--- src/rtl/memory_pkg.sv ---
// Shared types for the memory request front-end: memory read flavour, FSM states
// and the buffered request record.
package memory_pkg;

    typedef enum logic {
        ASYNC_READ = 1'b0,
        SYNC_READ  = 1'b1
    } read_type_t;

    typedef enum logic [1:0] {
        IDLE = 2'd0,
        WAIT = 2'd1,
        RSP  = 2'd2
    } fsm_t;

    // req_t is sized by these; front-end width parameters default to them.
    localparam int unsigned REQ_ADDR_WIDTH = 8;
    localparam int unsigned REQ_DATA_WIDTH = 32;

    typedef struct packed {
        logic                      write;
        logic [REQ_ADDR_WIDTH-1:0] addr;
        logic [REQ_DATA_WIDTH-1:0] data;
    } req_t;

endpackage

--- src/rtl/memory_req_fifo.sv ---
// Request FIFO with a separate occupancy counter; a same-cycle pop never frees a slot
// for the push, so there is no full pass-through.
module memory_req_fifo #(
    parameter int unsigned DATA_WIDTH = 32,
    parameter int unsigned ADDR_WIDTH = 8,
    parameter int unsigned REQ_DEPTH  = 4
) (
    input  logic                               clk,
    input  logic                               rst,
    input  logic                               i_push,
    input  logic [1+ADDR_WIDTH+DATA_WIDTH-1:0] i_data,
    input  logic                               i_pop,
    output logic [1+ADDR_WIDTH+DATA_WIDTH-1:0] o_head,
    output logic                               o_full,
    output logic                               o_empty
);

    localparam int unsigned ENTRY_W = 1 + ADDR_WIDTH + DATA_WIDTH;
    localparam int unsigned PTR_W   = $clog2(REQ_DEPTH);

    logic [ENTRY_W-1:0] r_mem [REQ_DEPTH];
    logic [PTR_W:0]     r_wr_ptr;
    logic [PTR_W:0]     r_rd_ptr;
    logic [PTR_W:0]     r_count;
    logic               w_push;
    logic               w_pop;

    assign o_full  = (r_count == (PTR_W+1)'(REQ_DEPTH));
    assign o_empty = (r_count == '0);
    assign w_push  = i_push && !o_full;
    assign w_pop   = i_pop && !o_empty;
    assign o_head  = r_mem[r_rd_ptr[PTR_W-1:0]];

    always_ff @(posedge clk) begin
        if (rst) begin
            r_wr_ptr <= '0;
            r_rd_ptr <= '0;
            r_count  <= '0;
        end else begin
            if (w_push) begin
                r_wr_ptr <= r_wr_ptr + 1'b1;
            end
            if (w_pop) begin
                r_rd_ptr <= r_rd_ptr + 1'b1;
            end
            if (w_push && !w_pop) begin
                r_count <= r_count + 1'b1;
            end else if (w_pop && !w_push) begin
                r_count <= r_count - 1'b1;
            end
        end
    end

    always_ff @(posedge clk) begin
        if (w_push) begin
            r_mem[r_wr_ptr[PTR_W-1:0]] <= i_data;
        end
    end

endmodule

--- src/rtl/memory_req_frontend.sv ---
// Buffers read/write requests and serialises them onto the memory port, one op per
// cycle; the read address parks whenever no read is issued.
module memory_req_frontend
    import memory_pkg::*;
#(
    parameter int unsigned              DATA_WIDTH = REQ_DATA_WIDTH,
    parameter int unsigned              ADDR_WIDTH = REQ_ADDR_WIDTH,
    parameter int unsigned              REQ_DEPTH  = 4,
    parameter read_type_t               MEM_TYPE   = ASYNC_READ,
    parameter logic [ADDR_WIDTH-1:0]    PARK_ADDR  = '1
) (
    input  logic                  clk,
    input  logic                  rst,
    input  logic                  req_valid,
    output logic                  req_ready,
    input  logic                  req_write,
    input  logic [ADDR_WIDTH-1:0] req_addr,
    input  logic [DATA_WIDTH-1:0] req_data,
    output logic                  rsp_valid,
    input  logic                  rsp_ready,
    output logic [DATA_WIDTH-1:0] rsp_data,
    output logic                  mem_write_en,
    output logic [ADDR_WIDTH-1:0] mem_write_addr,
    output logic [DATA_WIDTH-1:0] mem_write_data,
    output logic [ADDR_WIDTH-1:0] mem_read_addr,
    input  logic [DATA_WIDTH-1:0] mem_read_data
);

    fsm_t                  r_state;
    fsm_t                  w_state_next;
    req_t                  w_req;
    req_t                  w_head;
    logic                  w_full;
    logic                  w_empty;
    logic                  w_issue_wr;
    logic                  w_issue_rd;
    logic                  w_capture;
    logic [DATA_WIDTH-1:0] r_rsp_data;

    assign w_req = '{write: req_write, addr: req_addr, data: req_data};

    memory_req_fifo #(
        .DATA_WIDTH (DATA_WIDTH),
        .ADDR_WIDTH (ADDR_WIDTH),
        .REQ_DEPTH  (REQ_DEPTH)
    ) u_fifo (
        .clk     (clk),
        .rst     (rst),
        .i_push  (req_valid),
        .i_data  (w_req),
        .i_pop   (w_issue_wr || w_issue_rd),
        .o_head  (w_head),
        .o_full  (w_full),
        .o_empty (w_empty)
    );

    assign req_ready = !w_full;

    always_ff @(posedge clk) begin
        if (rst) begin
            r_state <= IDLE;
        end else begin
            r_state <= w_state_next;
        end
    end

    always_comb begin
        w_state_next = r_state;
        case (r_state)
            IDLE: begin
                if (w_issue_rd) begin
                    w_state_next = (MEM_TYPE == SYNC_READ) ? WAIT : RSP;
                end
            end
            WAIT:    w_state_next = RSP;
            RSP: begin
                if (rsp_ready) begin
                    w_state_next = IDLE;
                end
            end
            default: w_state_next = IDLE;
        endcase
    end

    // Writes drain even while a response is held; reads need an idle response slot.
    always_comb begin
        w_issue_wr = 1'b0;
        w_issue_rd = 1'b0;
        if (!w_empty && r_state != WAIT) begin
            if (w_head.write) begin
                w_issue_wr = 1'b1;
            end else if (r_state == IDLE) begin
                w_issue_rd = 1'b1;
            end
        end
        mem_write_en   = w_issue_wr;
        mem_write_addr = w_issue_wr ? w_head.addr : '0;
        mem_write_data = w_issue_wr ? w_head.data : '0;
        mem_read_addr  = w_issue_rd ? w_head.addr : PARK_ADDR;
        rsp_valid      = (r_state == RSP);
    end

    assign w_capture = (r_state == WAIT) ||
                       (w_issue_rd && MEM_TYPE == ASYNC_READ);

    always_ff @(posedge clk) begin
        if (rst) begin
            r_rsp_data <= '0;
        end else if (w_capture) begin
            r_rsp_data <= mem_read_data;
        end
    end

    assign rsp_data = r_rsp_data;

`ifndef SYNTHESIS
    a_req_stable: assert property (@(posedge clk) disable iff (rst)
        req_valid && !req_ready |=> req_valid && $stable(req_write) &&
        $stable(req_addr) && $stable(req_data));

    a_rsp_stable: assert property (@(posedge clk) disable iff (rst)
        rsp_valid && !rsp_ready |=> rsp_valid && $stable(rsp_data));

    a_read_park: assert property (@(posedge clk) disable iff (rst)
        !w_issue_rd |-> mem_read_addr == PARK_ADDR);
`endif

endmodule

--- config.mk ---
export PLATFORM = ihp-sg13g2
export DESIGN_NAME = memory_req_frontend
export DESIGN_NICKNAME = d
export VERILOG_FILES = /design/src/rtl/memory_pkg.sv /design/src/rtl/memory_req_fifo.sv /design/src/rtl/memory_req_frontend.sv
export SDC_FILE = /design/constraint.sdc
export NUM_CORES = 1
export LEC_CHECK = 0
export ABC_AREA = 1
export BUFFER_PORTS_ARGS = -buffer_cell sg13g2_buf_1
export CAP_MARGIN = 20
export CORE_UTILIZATION = 55
export DETAILED_ROUTE_END_ITERATION = 8
export GPL_ROUTABILITY_DRIVEN = 0
export PLACE_DENSITY = 0.9
export SLEW_MARGIN = 5
export SYNTH_ARGS = -nofsm -noshare
export SYNTH_HDL_FRONTEND = slang
export SYNTH_SLANG_ARGS = --single-unit
--- constraint.sdc ---
create_clock -name clk -period 2.8 [get_ports clk]
set_clock_uncertainty 0.15 [all_clocks]
set_input_delay 0.56 -clock clk [delete_from_list [all_inputs] [get_ports clk]]
set_output_delay 0.56 -clock clk [all_outputs]
set_load 0.05 [all_outputs]
--- ihp-sg13g2_excerpts/config.mk ---
# Excerpt of ihp-sg13g2/config.mk
# The design's config.mk overrides what is set with ?=.
export DONT_USE_CELLS += \
sg13g2_lgcp_1 \
sg13g2_sighold \
sg13g2_slgcp_1 \
sg13g2_dfrbp_2
export MIN_ROUTING_LAYER    ?= Metal2
export MAX_ROUTING_LAYER    ?= Metal5
--- ihp-sg13g2_excerpts/tech.lef ---
# Excerpt of ihp-sg13g2/lef/sg13g2_tech.lef
LAYER Metal1
  TYPE ROUTING ;
  DIRECTION HORIZONTAL ;
  PITCH 0.42 ;
  WIDTH 0.16 ;
END Metal1
LAYER Metal2
  TYPE ROUTING ;
  DIRECTION VERTICAL ;
  PITCH 0.48 ;
  WIDTH 0.20 ;
END Metal2
LAYER Metal3
  TYPE ROUTING ;
  DIRECTION HORIZONTAL ;
  PITCH 0.42 ;
  WIDTH 0.20 ;
END Metal3
LAYER Metal4
  TYPE ROUTING ;
  DIRECTION VERTICAL ;
  PITCH 0.48 ;
  WIDTH 0.20 ;
END Metal4
LAYER Metal5
  TYPE ROUTING ;
  DIRECTION HORIZONTAL ;
  PITCH 0.42 ;
  WIDTH 0.20 ;
END Metal5
# Excerpt of ihp-sg13g2/lef/sg13g2_stdcell.lef
SITE CoreSite
  CLASS CORE ;
  SIZE 0.48 BY 3.78 ;
END CoreSite
--- ihp-sg13g2_excerpts/setRC.tcl ---
# Excerpt of ihp-sg13g2/setRC.tcl
# kohm/um and pF/um, for estimates until the routed wires are extracted.
set_layer_rc -layer Metal2 -resistance 2.53519E-03 -capacitance 1.69121E-04
set_layer_rc -layer Metal3 -resistance 1.54329E-03 -capacitance 1.82832E-04
set_layer_rc -layer Metal4 -resistance 6.31424E-04 -capacitance 1.66454E-04
set_layer_rc -layer Metal5 -resistance 6.84051E-04 -capacitance 8.57431E-05
set_wire_rc -signal -resistance 2.07259E-03 -capacitance 1.73072E-04
set_wire_rc -clock -resistance 2.48603E-03 -capacitance 1.44812E-04
--- ihp-sg13g2_excerpts/cells.lib ---
/* Parts of the Liberty data used for synthesis and timing (excerpt, values as in the source).
   Cells: for some kinds of gate, the type with the most instances after synthesis (run 1). Some
   cells of the worst setup path after synthesis (run 1) are included. Delay tables are given for
   some arcs of that path, cut to the rows and columns near its slews and loads. Of an arc's
   conditions, only those that set its delay on the path are kept. The other tables are samples, cut
   to their first index points. Everything else is left out. */
/* ihp-sg13g2/lib/sg13g2_stdcell_typ_1p20V_25C.lib */
library (sg13g2_stdcell_typ_1p20V_25C) {
  delay_model : table_lookup;
  capacitive_load_unit (1,pf);
  leakage_power_unit : "1pW";
  time_unit : "1ns";
  voltage_unit : "1V";
  nom_temperature : 25;
  nom_voltage : 1.2;
  operating_conditions (sg13g2_stdcell_typ_1p20V_25C) {
    process : 1;
    temperature : 25;
    voltage : 1.2;
  }
  lu_table_template (TIMING_DELAY_7x7ds1) {
    variable_1 : input_net_transition;
    variable_2 : total_output_net_capacitance;
  }
  power_lut_template (passive_POWER_7x1ds1) {
    variable_1 : input_transition_time;
  }
  cell (sg13g2_a21oi_1) {
    area : 9.072;
    pin (Y) {
      direction : "output";
      function : "!((A1*A2)+B1)";
      max_capacitance : 0.3;
      timing () {
        related_pin : "B1";
        timing_sense : negative_unate;
        timing_type : combinational;
        when : "(A1 * !A2)";
        cell_rise (TIMING_DELAY_7x7ds1) {
          index_1 ("0.0186, 0.0966, 0.174");
          index_2 ("0.039, 0.0648");
          values ( \
            "0.26846, 0.41776", \
            "0.303945, 0.453705", \
            "0.338496, 0.488213" \
          );
        }
      }
    }
    pin (A1) {
      direction : "input";
      capacitance : 0.00301392;
    }
    pin (A2) {
      direction : "input";
      capacitance : 0.00304949;
    }
    pin (B1) {
      direction : "input";
      capacitance : 0.00287829;
    }
  }
  cell (sg13g2_buf_8) {
    area : 23.5872;
    pin (X) {
      direction : "output";
      function : "A";
      max_capacitance : 2.4;
      timing () {
        related_pin : "A";
        timing_sense : positive_unate;
        timing_type : combinational;
        cell_fall (TIMING_DELAY_7x7ds1) {
          index_1 ("0.0186, 0.0966");
          index_2 ("0.001, 0.1872");
          values ( \
            "0.0630408, 0.128584", \
            "0.100198, 0.166951" \
          );
        }
      }
    }
    pin (A) {
      direction : "input";
      capacitance : 0.00856578;
    }
  }
  cell (sg13g2_dfrbpq_1) {
    area : 48.9888;
    cell_leakage_power : 510.516;
    pin (Q) {
      direction : "output";
      function : "IQ";
      max_capacitance : 0.3;
      timing () {
        related_pin : "CLK";
        timing_sense : non_unate;
        timing_type : rising_edge;
        cell_fall (TIMING_DELAY_7x7ds1) {
          index_1 ("0.0186, 0.0966, 0.174");
          index_2 ("0.001, 0.0234, 0.039");
          values ( \
            "0.154285, 0.209118, 0.243731", \
            "0.191894, 0.246853, 0.281603", \
            "0.217177, 0.272107, 0.306819" \
          );
        }
      }
    }
    pin (CLK) {
      direction : "input";
      capacitance : 0.00276968;
      internal_power () {
        rise_power (passive_POWER_7x1ds1) {
          index_1 ("0.0186, 0.0966, 0.174");
          values ( \
            "0.0110468, 0.0106605, 0.0106869" \
          );
        }
      }
    }
    pin (D) {
      direction : "input";
      capacitance : 0.00141962;
    }
    pin (RESET_B) {
      direction : "input";
      capacitance : 0.00508666;
    }
    ff (IQ,IQN) {
      clear : "RESET_B'";
      clocked_on : "CLK";
      next_state : "D";
    }
  }
  cell (sg13g2_inv_8) {
    area : 18.144;
    pin (Y) {
      direction : "output";
      function : "!(A)";
      max_capacitance : 2.4;
      timing () {
        related_pin : "A";
        timing_sense : negative_unate;
        timing_type : combinational;
        cell_rise (TIMING_DELAY_7x7ds1) {
          index_1 ("0.0186, 0.0966");
          index_2 ("0.001, 0.1872, 0.312");
          values ( \
            "0.0163317, 0.0846279, 0.12808", \
            "0.0300496, 0.127015, 0.172225" \
          );
        }
      }
    }
    pin (A) {
      direction : "input";
      capacitance : 0.0224507;
    }
  }
  cell (sg13g2_nand2_1) {
    area : 7.2576;
    cell_leakage_power : 81.2456;
    pin (Y) {
      direction : "output";
      function : "!(A*B)";
      max_capacitance : 0.3;
    }
    pin (A) {
      direction : "input";
      capacitance : 0.00288593;
    }
    pin (B) {
      direction : "input";
      capacitance : 0.00297812;
    }
  }
  cell (sg13g2_nand2_2) {
    area : 10.8864;
    pin (Y) {
      direction : "output";
      function : "!(A*B)";
      max_capacitance : 0.6;
      timing () {
        related_pin : "A";
        timing_sense : negative_unate;
        timing_type : combinational;
        cell_fall (TIMING_DELAY_7x7ds1) {
          index_1 ("0.0186, 0.0966");
          index_2 ("0.001, 0.0468, 0.078");
          values ( \
            "0.027759, 0.128487, 0.194985", \
            "0.0486642, 0.169885, 0.237191" \
          );
        }
      }
    }
    pin (A) {
      direction : "input";
      capacitance : 0.00559162;
    }
    pin (B) {
      direction : "input";
      capacitance : 0.00571313;
    }
  }
  cell (sg13g2_nand3_1) {
    area : 9.072;
    pin (Y) {
      direction : "output";
      function : "!(A*B*C)";
      max_capacitance : 0.3;
      timing () {
        related_pin : "A";
        timing_sense : negative_unate;
        timing_type : combinational;
        cell_rise (TIMING_DELAY_7x7ds1) {
          index_1 ("0.0186, 0.0966");
          index_2 ("0.001, 0.0234");
          values ( \
            "0.0256186, 0.0893872", \
            "0.0492942, 0.132368" \
          );
        }
      }
      timing () {
        related_pin : "B";
        timing_sense : negative_unate;
        timing_type : combinational;
        cell_fall (TIMING_DELAY_7x7ds1) {
          index_1 ("0.0186, 0.0966");
          index_2 ("0.001, 0.0234");
          values ( \
            "0.0533148, 0.188643", \
            "0.0793009, 0.223065" \
          );
        }
      }
    }
    pin (A) {
      direction : "input";
      capacitance : 0.00287977;
    }
    pin (B) {
      direction : "input";
      capacitance : 0.00300949;
    }
    pin (C) {
      direction : "input";
      capacitance : 0.00297917;
    }
  }
  cell (sg13g2_o21ai_1) {
    area : 9.072;
    cell_leakage_power : 126.64;
    pin (Y) {
      direction : "output";
      function : "!((A1+A2)*B1)";
      max_capacitance : 0.3;
    }
    pin (A1) {
      direction : "input";
      capacitance : 0.00337155;
    }
    pin (A2) {
      direction : "input";
      capacitance : 0.0033406;
    }
    pin (B1) {
      direction : "input";
      capacitance : 0.00320963;
    }
  }
}
* After elaboration in Yosys (flattened, before gate mapping)
Memories as Yosys holds them, arrays and structs flattened. A register that Yosys moved wholly into a read port is not among the register bits.
Index checks and enable logic that the tools add are counted.
** Word-level totals
- Register bits :: 43
- Bits in writable memories :: 164
- Bits of input ports :: 77
- Output and inout bits :: 83
- Logic and storage cells :: 48
- Memories kept :: 1
** Memory list
- u_fifo.r_mem :: depth 4, bits a word 41, read ports 1, clocked after memory_dff 1, write ports 1, RTL line memory_req_fifo.sv:21 : logic [ENTRY_W-1:0] r_mem [REQ_DEPTH];
** Operators by class
- Add/sub/neg operators :: 4
- Eq/ne operators :: 6
- Mux-type cells :: 17
- Reductions and logical operators :: 15
** Operators by type and width (count)
- 32-bit two-way mux :: 1
- 8-bit two-way mux :: 2
- 3-bit by 1-bit adder with 3-bit output, second input constant :: 3
- 2-bit two-way mux :: 4
- 1-bit two-way mux :: 7
- 3-bit two-way mux :: 2
- 2-bit case mux with 3 select lines :: 1
- 1-bit logical AND :: 5
- 1-bit logical NOT :: 4
- 2-bit by 1-bit != test with 1-bit output, second input constant :: 2
- 3-bit equality test, second input constant :: 1
- 3-bit logical NOT :: 1
- 3-bit by 1-bit subtractor with 3-bit output, second input constant :: 1
- 2-bit by 1-bit equality test with 1-bit output, second input constant :: 1
- 2-bit equality test, second input constant :: 1
- 2-bit logical NOT :: 1
- 1-bit logical OR :: 2
- 2-bit != test, second input constant :: 1
- 2-bit AND reduction :: 1
- 2-bit nonzero test :: 1

* Longest topological paths before layout
Gate-level depths: netlist (run 1).
- Depth in word-level cells :: 9
- Depth in mapped cells :: 11
- Depth with buffers taken out :: 9

* By module
A second synthesis (run 1) with hierarchy kept.
** Unflattened totals
- Cell total of the unflattened synthesis :: 1140
- Area total of the unflattened synthesis :: 17899.3 um2
** By module, submodules not included
- memory_req_fifo :: times used 1, cells each 863, area each 14346.7 um2, sequential area each 8475.1 um2
- memory_req_frontend :: times used 1, cells each 277, area each 3552.6 um2, sequential area each 1616.6 um2

* Worst setup path before layout (run 1)
No wires, ideal clock.
- Path kind :: reg2out
- Start :: register with a tool-made name
- End :: output port mem_write_data[30]
- Arrival :: 1.059 ns
- Data required time :: 2.090 ns
- Setup slack :: 1.031 ns
- Cell stages (with the launch flop) :: 9
- Buffers on the path :: 3
- Cell sequence :: dfrbpq_1 -> buf_8 -> inv_8 -> nand2_2 -> nand3_1 -> nand3_1 -> buf_8 -> buf_1 -> a21oi_1
** RTL lines
- end, declared :: RTL line memory_req_frontend.sv:24 : output logic [DATA_WIDTH-1:0] mem_write_data,

* Cells and area after synthesis (run 1), for the excerpt's cell types
** Cells by type
- o21ai_1 :: count 229, total area 2077.5 um2
- dfrbpq_1 :: count 206, total area 10091.7 um2
- nand2_1 :: count 195, total area 1415.2 um2
- a21oi_1 :: count 116, total area 1052.4 um2
- nand3_1 :: count 42, total area 381.0 um2
- buf_8 :: count 21, total area 495.3 um2
- nand2_2 :: count 5, total area 54.4 um2
- inv_8 :: count 3, total area 54.4 um2
- other types (14) :: count 281, total area 2184.5 um2
- total :: count 1098, total area 17806.5 um2

* Worst setup path after synthesis (run 1), arc by arc
No wires, ideal clock.
** Launch
- Path kind :: reg2out
- Clock arrival at the launching flip-flop :: 0.0000 ns
** Arcs
- dfrbpq_1 :: timing arc CLK->Q, edge in and out rise->fall, input slew 0.0000 ns, fanout 1, load capacitance 0.0084 pF, arc delay 0.1635 ns
- buf_8 :: timing arc A->X, edge in and out fall->fall, input slew 0.0358 ns, fanout 6, load capacitance 0.0350 pF, arc delay 0.0832 ns
- inv_8 :: timing arc A->Y, edge in and out fall->rise, input slew 0.0291 ns, fanout 6, load capacitance 0.0182 pF, arc delay 0.0248 ns
- nand2_2 :: timing arc A->Y, edge in and out rise->fall, input slew 0.0189 ns, fanout 1, load capacitance 0.0028 pF, arc delay 0.0319 ns
- nand3_1 :: timing arc A->Y, edge in and out fall->rise, input slew 0.0242 ns, fanout 2, load capacitance 0.0062 pF, arc delay 0.0425 ns
- nand3_1 :: timing arc B->Y, edge in and out rise->fall, input slew 0.0448 ns, fanout 1, load capacitance 0.0084 pF, arc delay 0.1078 ns
- buf_8 :: timing arc A->X, edge in and out fall->fall, input slew 0.0963 ns, fanout 9, load capacitance 0.0258 pF, arc delay 0.1089 ns
- buf_1 :: timing arc A->X, edge in and out fall->fall, input slew 0.0278 ns, fanout 10, load capacitance 0.0302 pF, arc delay 0.1271 ns
- a21oi_1 :: timing arc B1->Y, edge in and out fall->rise, input slew 0.1000 ns, fanout 1, load capacitance 0.0500 pF, arc delay 0.3693 ns
** End of the path
- Arrival :: 1.0591 ns
- Data required time :: 2.0900 ns
- Setup slack :: 1.0309 ns

==> results of run 1 <==
[worst min path at each step]
| stage | endpoint | slack [ns] |
|---|---|---|
| 2_1_floorplan | u_fifo.r_mem[1][31] | 0.11 |
| 3_3_place_gp | rsp_data[31] | 0.12 |
| 3_5_place_dp | rsp_data[23] | 0.13 |
| 4_1_cts | rsp_data[23] | 0.14 |
| 5_1_grt | rsp_data[0] | 0.15 |
| 6_report | rsp_data[9] | 0.13 |
[registers in the layout (all words and copies together), names as in the netlist, named ones only]
register / flops
u_fifo.r_mem: 164
rsp_data: 32
u_fifo.r_count: 3
u_fifo.r_rd_ptr: 2
u_fifo.r_wr_ptr: 2
r_state: 1
[layer usage]
layer,GRT usage (%),part of all wire (%)
Metal2,24.0,53
Metal3,15.4,44
Metal4,0.143,3.3
Metal5,0,0.018
[cells in the mapped netlist]
cell type,instances
buf_8,21
o21ai_1,229
buf_4,12
nor2_1,11
tiehi,1
a21oi_1,116
inv_8,3
inv_1,116
buf_2,15
and3_1,1
dfrbpq_1,206
nand2_2,5
and2_1,1
buf_1,31
nor2b_1,3
nor2_2,2
nand3_1,42
nor3_1,5
nand2_1,195
a21o_1,16
nand2b_1,65
nand4_1,2
[worst max-delay path: cells and delay by family (launching register included)]
family          cells  cell delay (ns)
compound gates      2             0.24
simple gates        1             0.07
flops               1             0.24
buf+inv             5             1.02
[power groups by stage]
| stage | Combinational [mW] | Sequential (mW) | Clock [mW] |
|---|---|---|---|
| 6_report | 4.51 | 6.38 | 2.40 |
| 3_3_place_gp | 4.29 | 6.36 | 0 |
| 2_1_floorplan | 2.77 | 6.62 | 0 |
| 4_1_cts | 4.48 | 6.38 | 2.42 |
| 5_1_grt | 4.89 | 6.48 | 2.53 |
| 3_5_place_dp | 4.45 | 6.41 | 0 |
[metrics by stage]
stage / area (um^2) / cells / setup WS [ns]
final: 22100 / 1533 / 0.205
after floorplan: 19300 / 1303 / 1.03
after detailed placement: 20700 / 1496 / 0.415
after global placement: 20700 / 1496 / 0.530
after global routing: 22100 / 1533 / 0.0672
after CTS: 22100 / 1530 / 0.0668
[layout make-up]
| type | instances | area, um^2 | area share [%] |
|---|---|---|---|
| clock inverters | 1 | 7.26 | 0.0328 |
| tie cells | 206 | 1500 | 6.75 |
| clock buffers | 33 | 1390 | 6.27 |
| inverters | 119 | 686 | 3.10 |
| repair buffers | 275 | 2490 | 11.2 |
| flip-flops and latches | 206 | 10100 | 45.6 |
| multi-input cells | 693 | 5990 | 27.1 |
[kinds of logic (layout without fill, tap and decap cells)]
group | Yosys count | after routing | share of synthesized area, %
simple gates | 332 | 332 | 14.9
compound gates | 361 | 361 | 18.7
flops | 206 | 206 | 56.7
buf+inv | 198 | 428 | 9.64
other cells | 1 | 206 | 0.0408
[repair_timing]
action / 4_1_cts / 5_1_grt
setup buffers: 0 / 3
hold buffers: 0 / 0
setup endpoints to repair: 0 / 5
==> results.cfg, run 1 <==
[pwr]
vdd_drop_max_v = 0.0162
power.switching_mw = 4.25
pwr_density_cell_nw_per_um2 = 600
seqPwrFrac_pct = 48.0
power_frac_clock_pct = 18.0
comb_power_share_pct = 33.9
leakagePower_nw = 762
total_power_mw = 13.3
swShare_pct = 31.9
p_int_mw = 9.05

[synthesis]
synth_top_area_share_pct = 56.7
synth_seq_area_share_pct = 56.7
yosysTopAreaCell = dfrbpq_1
ys.warnings.count = 1
syn_inst = 1098
netlist_area_um2 = 17800
synth_cell_types = 22
synth.top_cells.by_area = dfrbpq_1 57%, o21ai_1 12%, nand2_1 7.9%
ys_ff_latch = 206
syn_avg_cell_area_um2 = 16.2

[global_route]
antenna_found_initial = 0
grt_pass1_wl_um = 53500
grt_overflow = 0
grt_pass1_vias = 8371
grt_max_degree = 9
grt_usage_pct = 9.68

[setup_path]
rr_startpoint = u_fifo.r_count[0]
crit_type = register to output port
slowest_stage = dfrbpq_1
cp_data_required_time_ns = 2.09
crit_top_cell = buf_1
reg2regPathDepth = 11
critPathMaxFanout = 8
rrSetupSlack_ns = 1.01
cpPeakStageDelay_ns = 0.24
rr_endpoint = u_fifo.r_mem[1][30]
crit_path_cell_trace = buf_1, buf_1, buf_1, buf_1, a21oi_1, a21o_1, nor2_1, buf_1
critPathArrivalTime_ns = 1.88
critPathLaunchType = register
end_kind = output port
crit_path_end = mem_write_addr[2]

[floorplan]
die-height_um = 215
ios = 160
rows = 47
design.die.area_um2 = 46200
start_util_pct = 55.8
taps = 0
core_area_um2 = 31900
die_width_um = 215

[routing]
wl_metal2_um = 17900
drtAntennaViolNets = 0
vias = 8308
wl_per_cell_um = 22.2
dr_wl_metal4_um = 1120
firstDrtPassIters = 5
drc = 0
drt_iter0_markers = 413
totalWireLength_um = 34000
avgViaCountPerCell = 5.42
routed-wl-metal3_um = 15000

[cells_and_area]
layout_commonest_cell = buf_1
layout-drive-gt1-share_pct = 5.02
final_util_pct = 69.4
nFillCells = 1451
num_antenna_cells = 0
num-nets-final = 1609
final_cell_mix = 242 x buf_1, 229 x o21ai_1, 206 x dfrbpq_1, 206 x tiehi, 195 x nand2_1
syn_to_final_growth_pct = 24.4

[clock_network]
cts_root_buf = buf_8
max-clock-path-buffers = 3
cts_buffers = 31
cts_sinks = 206
path_clk_slew_ns = 0.03
insertion_delay_ns = 0.30
htree_num_levels = 2
cts_tree = built
cts_resized = 0

[job]
max_cap_viol_count = 0

[sta]
drv_slew = 0
finalSetupTns_ns = 0
timing.final.crit_share_pct = 92.7
fanout_violations = 0
hold_viol = 0
worst_pin_slew_ns = 0.250
timing.final.crit_period_ns = 2.59
hold-worst-slack_ns = 0.133
fmax_mhz = 385
setup-violations-final = 0
rsz0062_at_grt = false
slew_headroom_pct = 90.0

[worst_hold_path]
hp-start = rsp_data[9]
hold_path_class = register to register
hold_depth = 2

[placement]
dpl.hpwl_um = 26600
numPortBuffers = 159

[outcome]
status = finished clean
Note: power is estimated with default switching activity, not from simulation.
==> run 2: changes to the inputs <==
--- a/config.mk
+++ b/config.mk
@@ -14,3 +14,3 @@
 export PLACE_DENSITY = 0.9
-export SLEW_MARGIN = 5
+export SETUP_SLACK_MARGIN = 0.3
 export SYNTH_ARGS = -nofsm -noshare
--- a/constraint.sdc
+++ b/constraint.sdc
@@ -4,2 +4,2 @@
 set_output_delay 0.56 -clock clk [all_outputs]
-set_load 0.05 [all_outputs]
+set_load 0.02 [all_outputs]
==> run 2 against run 1 <==
  * Clock-buffer cell count unchanged
  * Cell count down 0.33%
  * Maximum frequency up 11%
  * Non-clock buffer count down 5
  * Core utilization down 1.6 points
  * Sequential share of layout area up 1.1 points
  * Power down 8.6%
  * Register-to-register slack about the same
  * Largest power group unchanged
==> results.cfg, run 2 (same netlist as run 1, synthesis figures left out) <==
[sta]
timing.final.crit_period_ns = 2.34
finalSetupTns_ns = 0
drv_slew = 0
rsz0062_at_grt = false
setup-violations-final = 0
fanout_violations = 0
fmax_mhz = 427
worst_pin_slew_ns = 0.318
slew_headroom_pct = 87.3
hold_viol = 0
timing.final.crit_share_pct = 83.5

[cells_and_area]
num-nets-final = 1604
largest_reg_flops = 164
nFillCells = 1529
final_area_um2 = 21600
num_antenna_cells = 0
layout_commonest_cell = buf_1
syn_to_final_growth_pct = 21.5
final_cell_mix = 262 x buf_1, 229 x o21ai_1, 206 x tiehi
layout-drive-gt1-share_pct = 3.53

[floorplan]
taps = 0
start_util_pct = 55.8
design.die.area_um2 = 46200
ios = 160
rows = 47
die_width_um = 215
die-height_um = 215
core_area_um2 = 31900

[setup_path]
end_kind = output port
critPathLaunchType = register
critical_path_buf_inv_count = 5
reg2regPathDepth = 11
cpPeakStageDelay_ns = 0.23
crit_cells = 9
crit_top_cell = buf_1
crit_type = register to output port
slowest_stage = dfrbpq_2
critPathMaxFanout = 8
crit_path_cell_trace = inv_8, buf_1, nand2_2, nand3_1, nand3_1, buf_2, buf_1, a21oi_1, buf_1
critPathArrivalTime_ns = 1.63
cp_top_family = buffers and inverters
cp_data_required_time_ns = 2.09

[placement]
place_area_um2 = 20200
numPortBuffers = 159
dpl.hpwl_um = 26400

[worst_hold_path]
hold_path_class = register to register
hold_depth = 2

[routing]
avgViaCountPerCell = 5.36
highest_layer = Metal4
drt_iter0_markers = 463
routed-wl-metal3_um = 14800
totalWireLength_um = 33300
drc = 0
dr_wl_metal4_um = 790
drtAntennaViolNets = 0
wl_per_cell_um = 21.8
wl_metal2_um = 17800
firstDrtPassIters = 5
vias = 8189

[global_route]
grt_overflow = 0
grt_pass1_vias = 8322
grt_pass1_wl_um = 52700
grt_max_degree = 9
antenna_found_initial = 0
grt_usage_pct = 9.47

[pwr]
leakagePower_nw = 768
pwr_density_cell_nw_per_um2 = 562
vdd_drop_max_v = 0.00683

[clock_network]
cts_buffers = 31
hold_buffers = 0
max-clock-path-buffers = 3
cts_sinks = 206
insertion_delay_ns = 0.29
cts_tree = built
cts_root_buf = buf_8
path_clk_slew_ns = 0.03
htree_num_levels = 2

[outcome]
status = finished clean

[job]
max_cap_viol_count = 0
## run 2: changes by cell type in the layout (fill, tap and decap cells not counted)
cell	delta
buf_8	-29
inv_1	-1
buf_1	+20
dfrbpq_2	+1
buf_2	+5
dfrbpq_1	-1
buf_4	-1
inv_2	+1
## run 2: path summary, 6_finish.rpt
check,end,start,slack (ns)
setup reg to reg,rsp_data[9],register,1.00
hold reg to reg,rsp_data[23],rsp_data[23],0.13
hold / removal,rsp_data[23],rsp_data[23],0.13
setup / recovery,mem_write_data[0],register,0.46
## run 2: worst min-delay path: cells and delay by family (launching register included)
family,cells,cell delay (ns)
AO/OA/AOI/OAI,1,0.05
buffers and inverters,1,0.03
flip-flops,1,0.17
## run 2: per-stage QoR
| stage | hold slack [ns] | power (mW) | util, % | instances | worst slack [ns] |
|---|---|---|---|---|---|
| 6_report | 0.133 | 12.2 | 67.9 | 1528 | 0.461 |
| 5_1_grt | 0.148 | 12.8 | 67.9 | 1528 | 0.301 |
| 4_1_cts | 0.135 | 12.2 | 67.8 | 1528 | 0.308 |
| 3_5_place_dp | 0.128 | 9.75 | 63.4 | 1494 | 0.609 |
| 3_3_place_gp | 0.124 | 9.56 | 63.4 | 1494 | 0.661 |
| 2_1_floorplan | 0.115 | 8.72 | - | 1303 | 1.21 |
## run 2: metal layers
metal   global-route usage (%)  up-vias
Metal5                       0        -
Metal3                    15.0      145
Metal2                    23.7     3632
Metal4                  0.0477        0
Metal1                       -     4412
## run 2: what timing repair did
item | 4_1_cts | 5_1_grt
setup buffers | 0 | 0
setup endpoints to repair | 3 | 32
pin swaps | 0 | 0
gates resized for setup | 1 | 7
## run 2: final cells by class
type                    instances  area (um^2)  area share [%]
clock buffers                  33         1390            6.41
tie cells                     206         1500            6.91
multi-input cells             693         5990            27.7
inverters                     119          688            3.18
clock inverters                 1         7.26          0.0335
repair buffers                270         1980            9.15
flip-flops and latches        206        10100            46.6
## run 2: report_power, final
part	switching, mW	internal (mW)	total (mW)
logic	2.19	1.19	3.38
clock network	0.819	1.58	2.40
registers	0.477	5.90	6.37
total	3.49	8.67	12.2
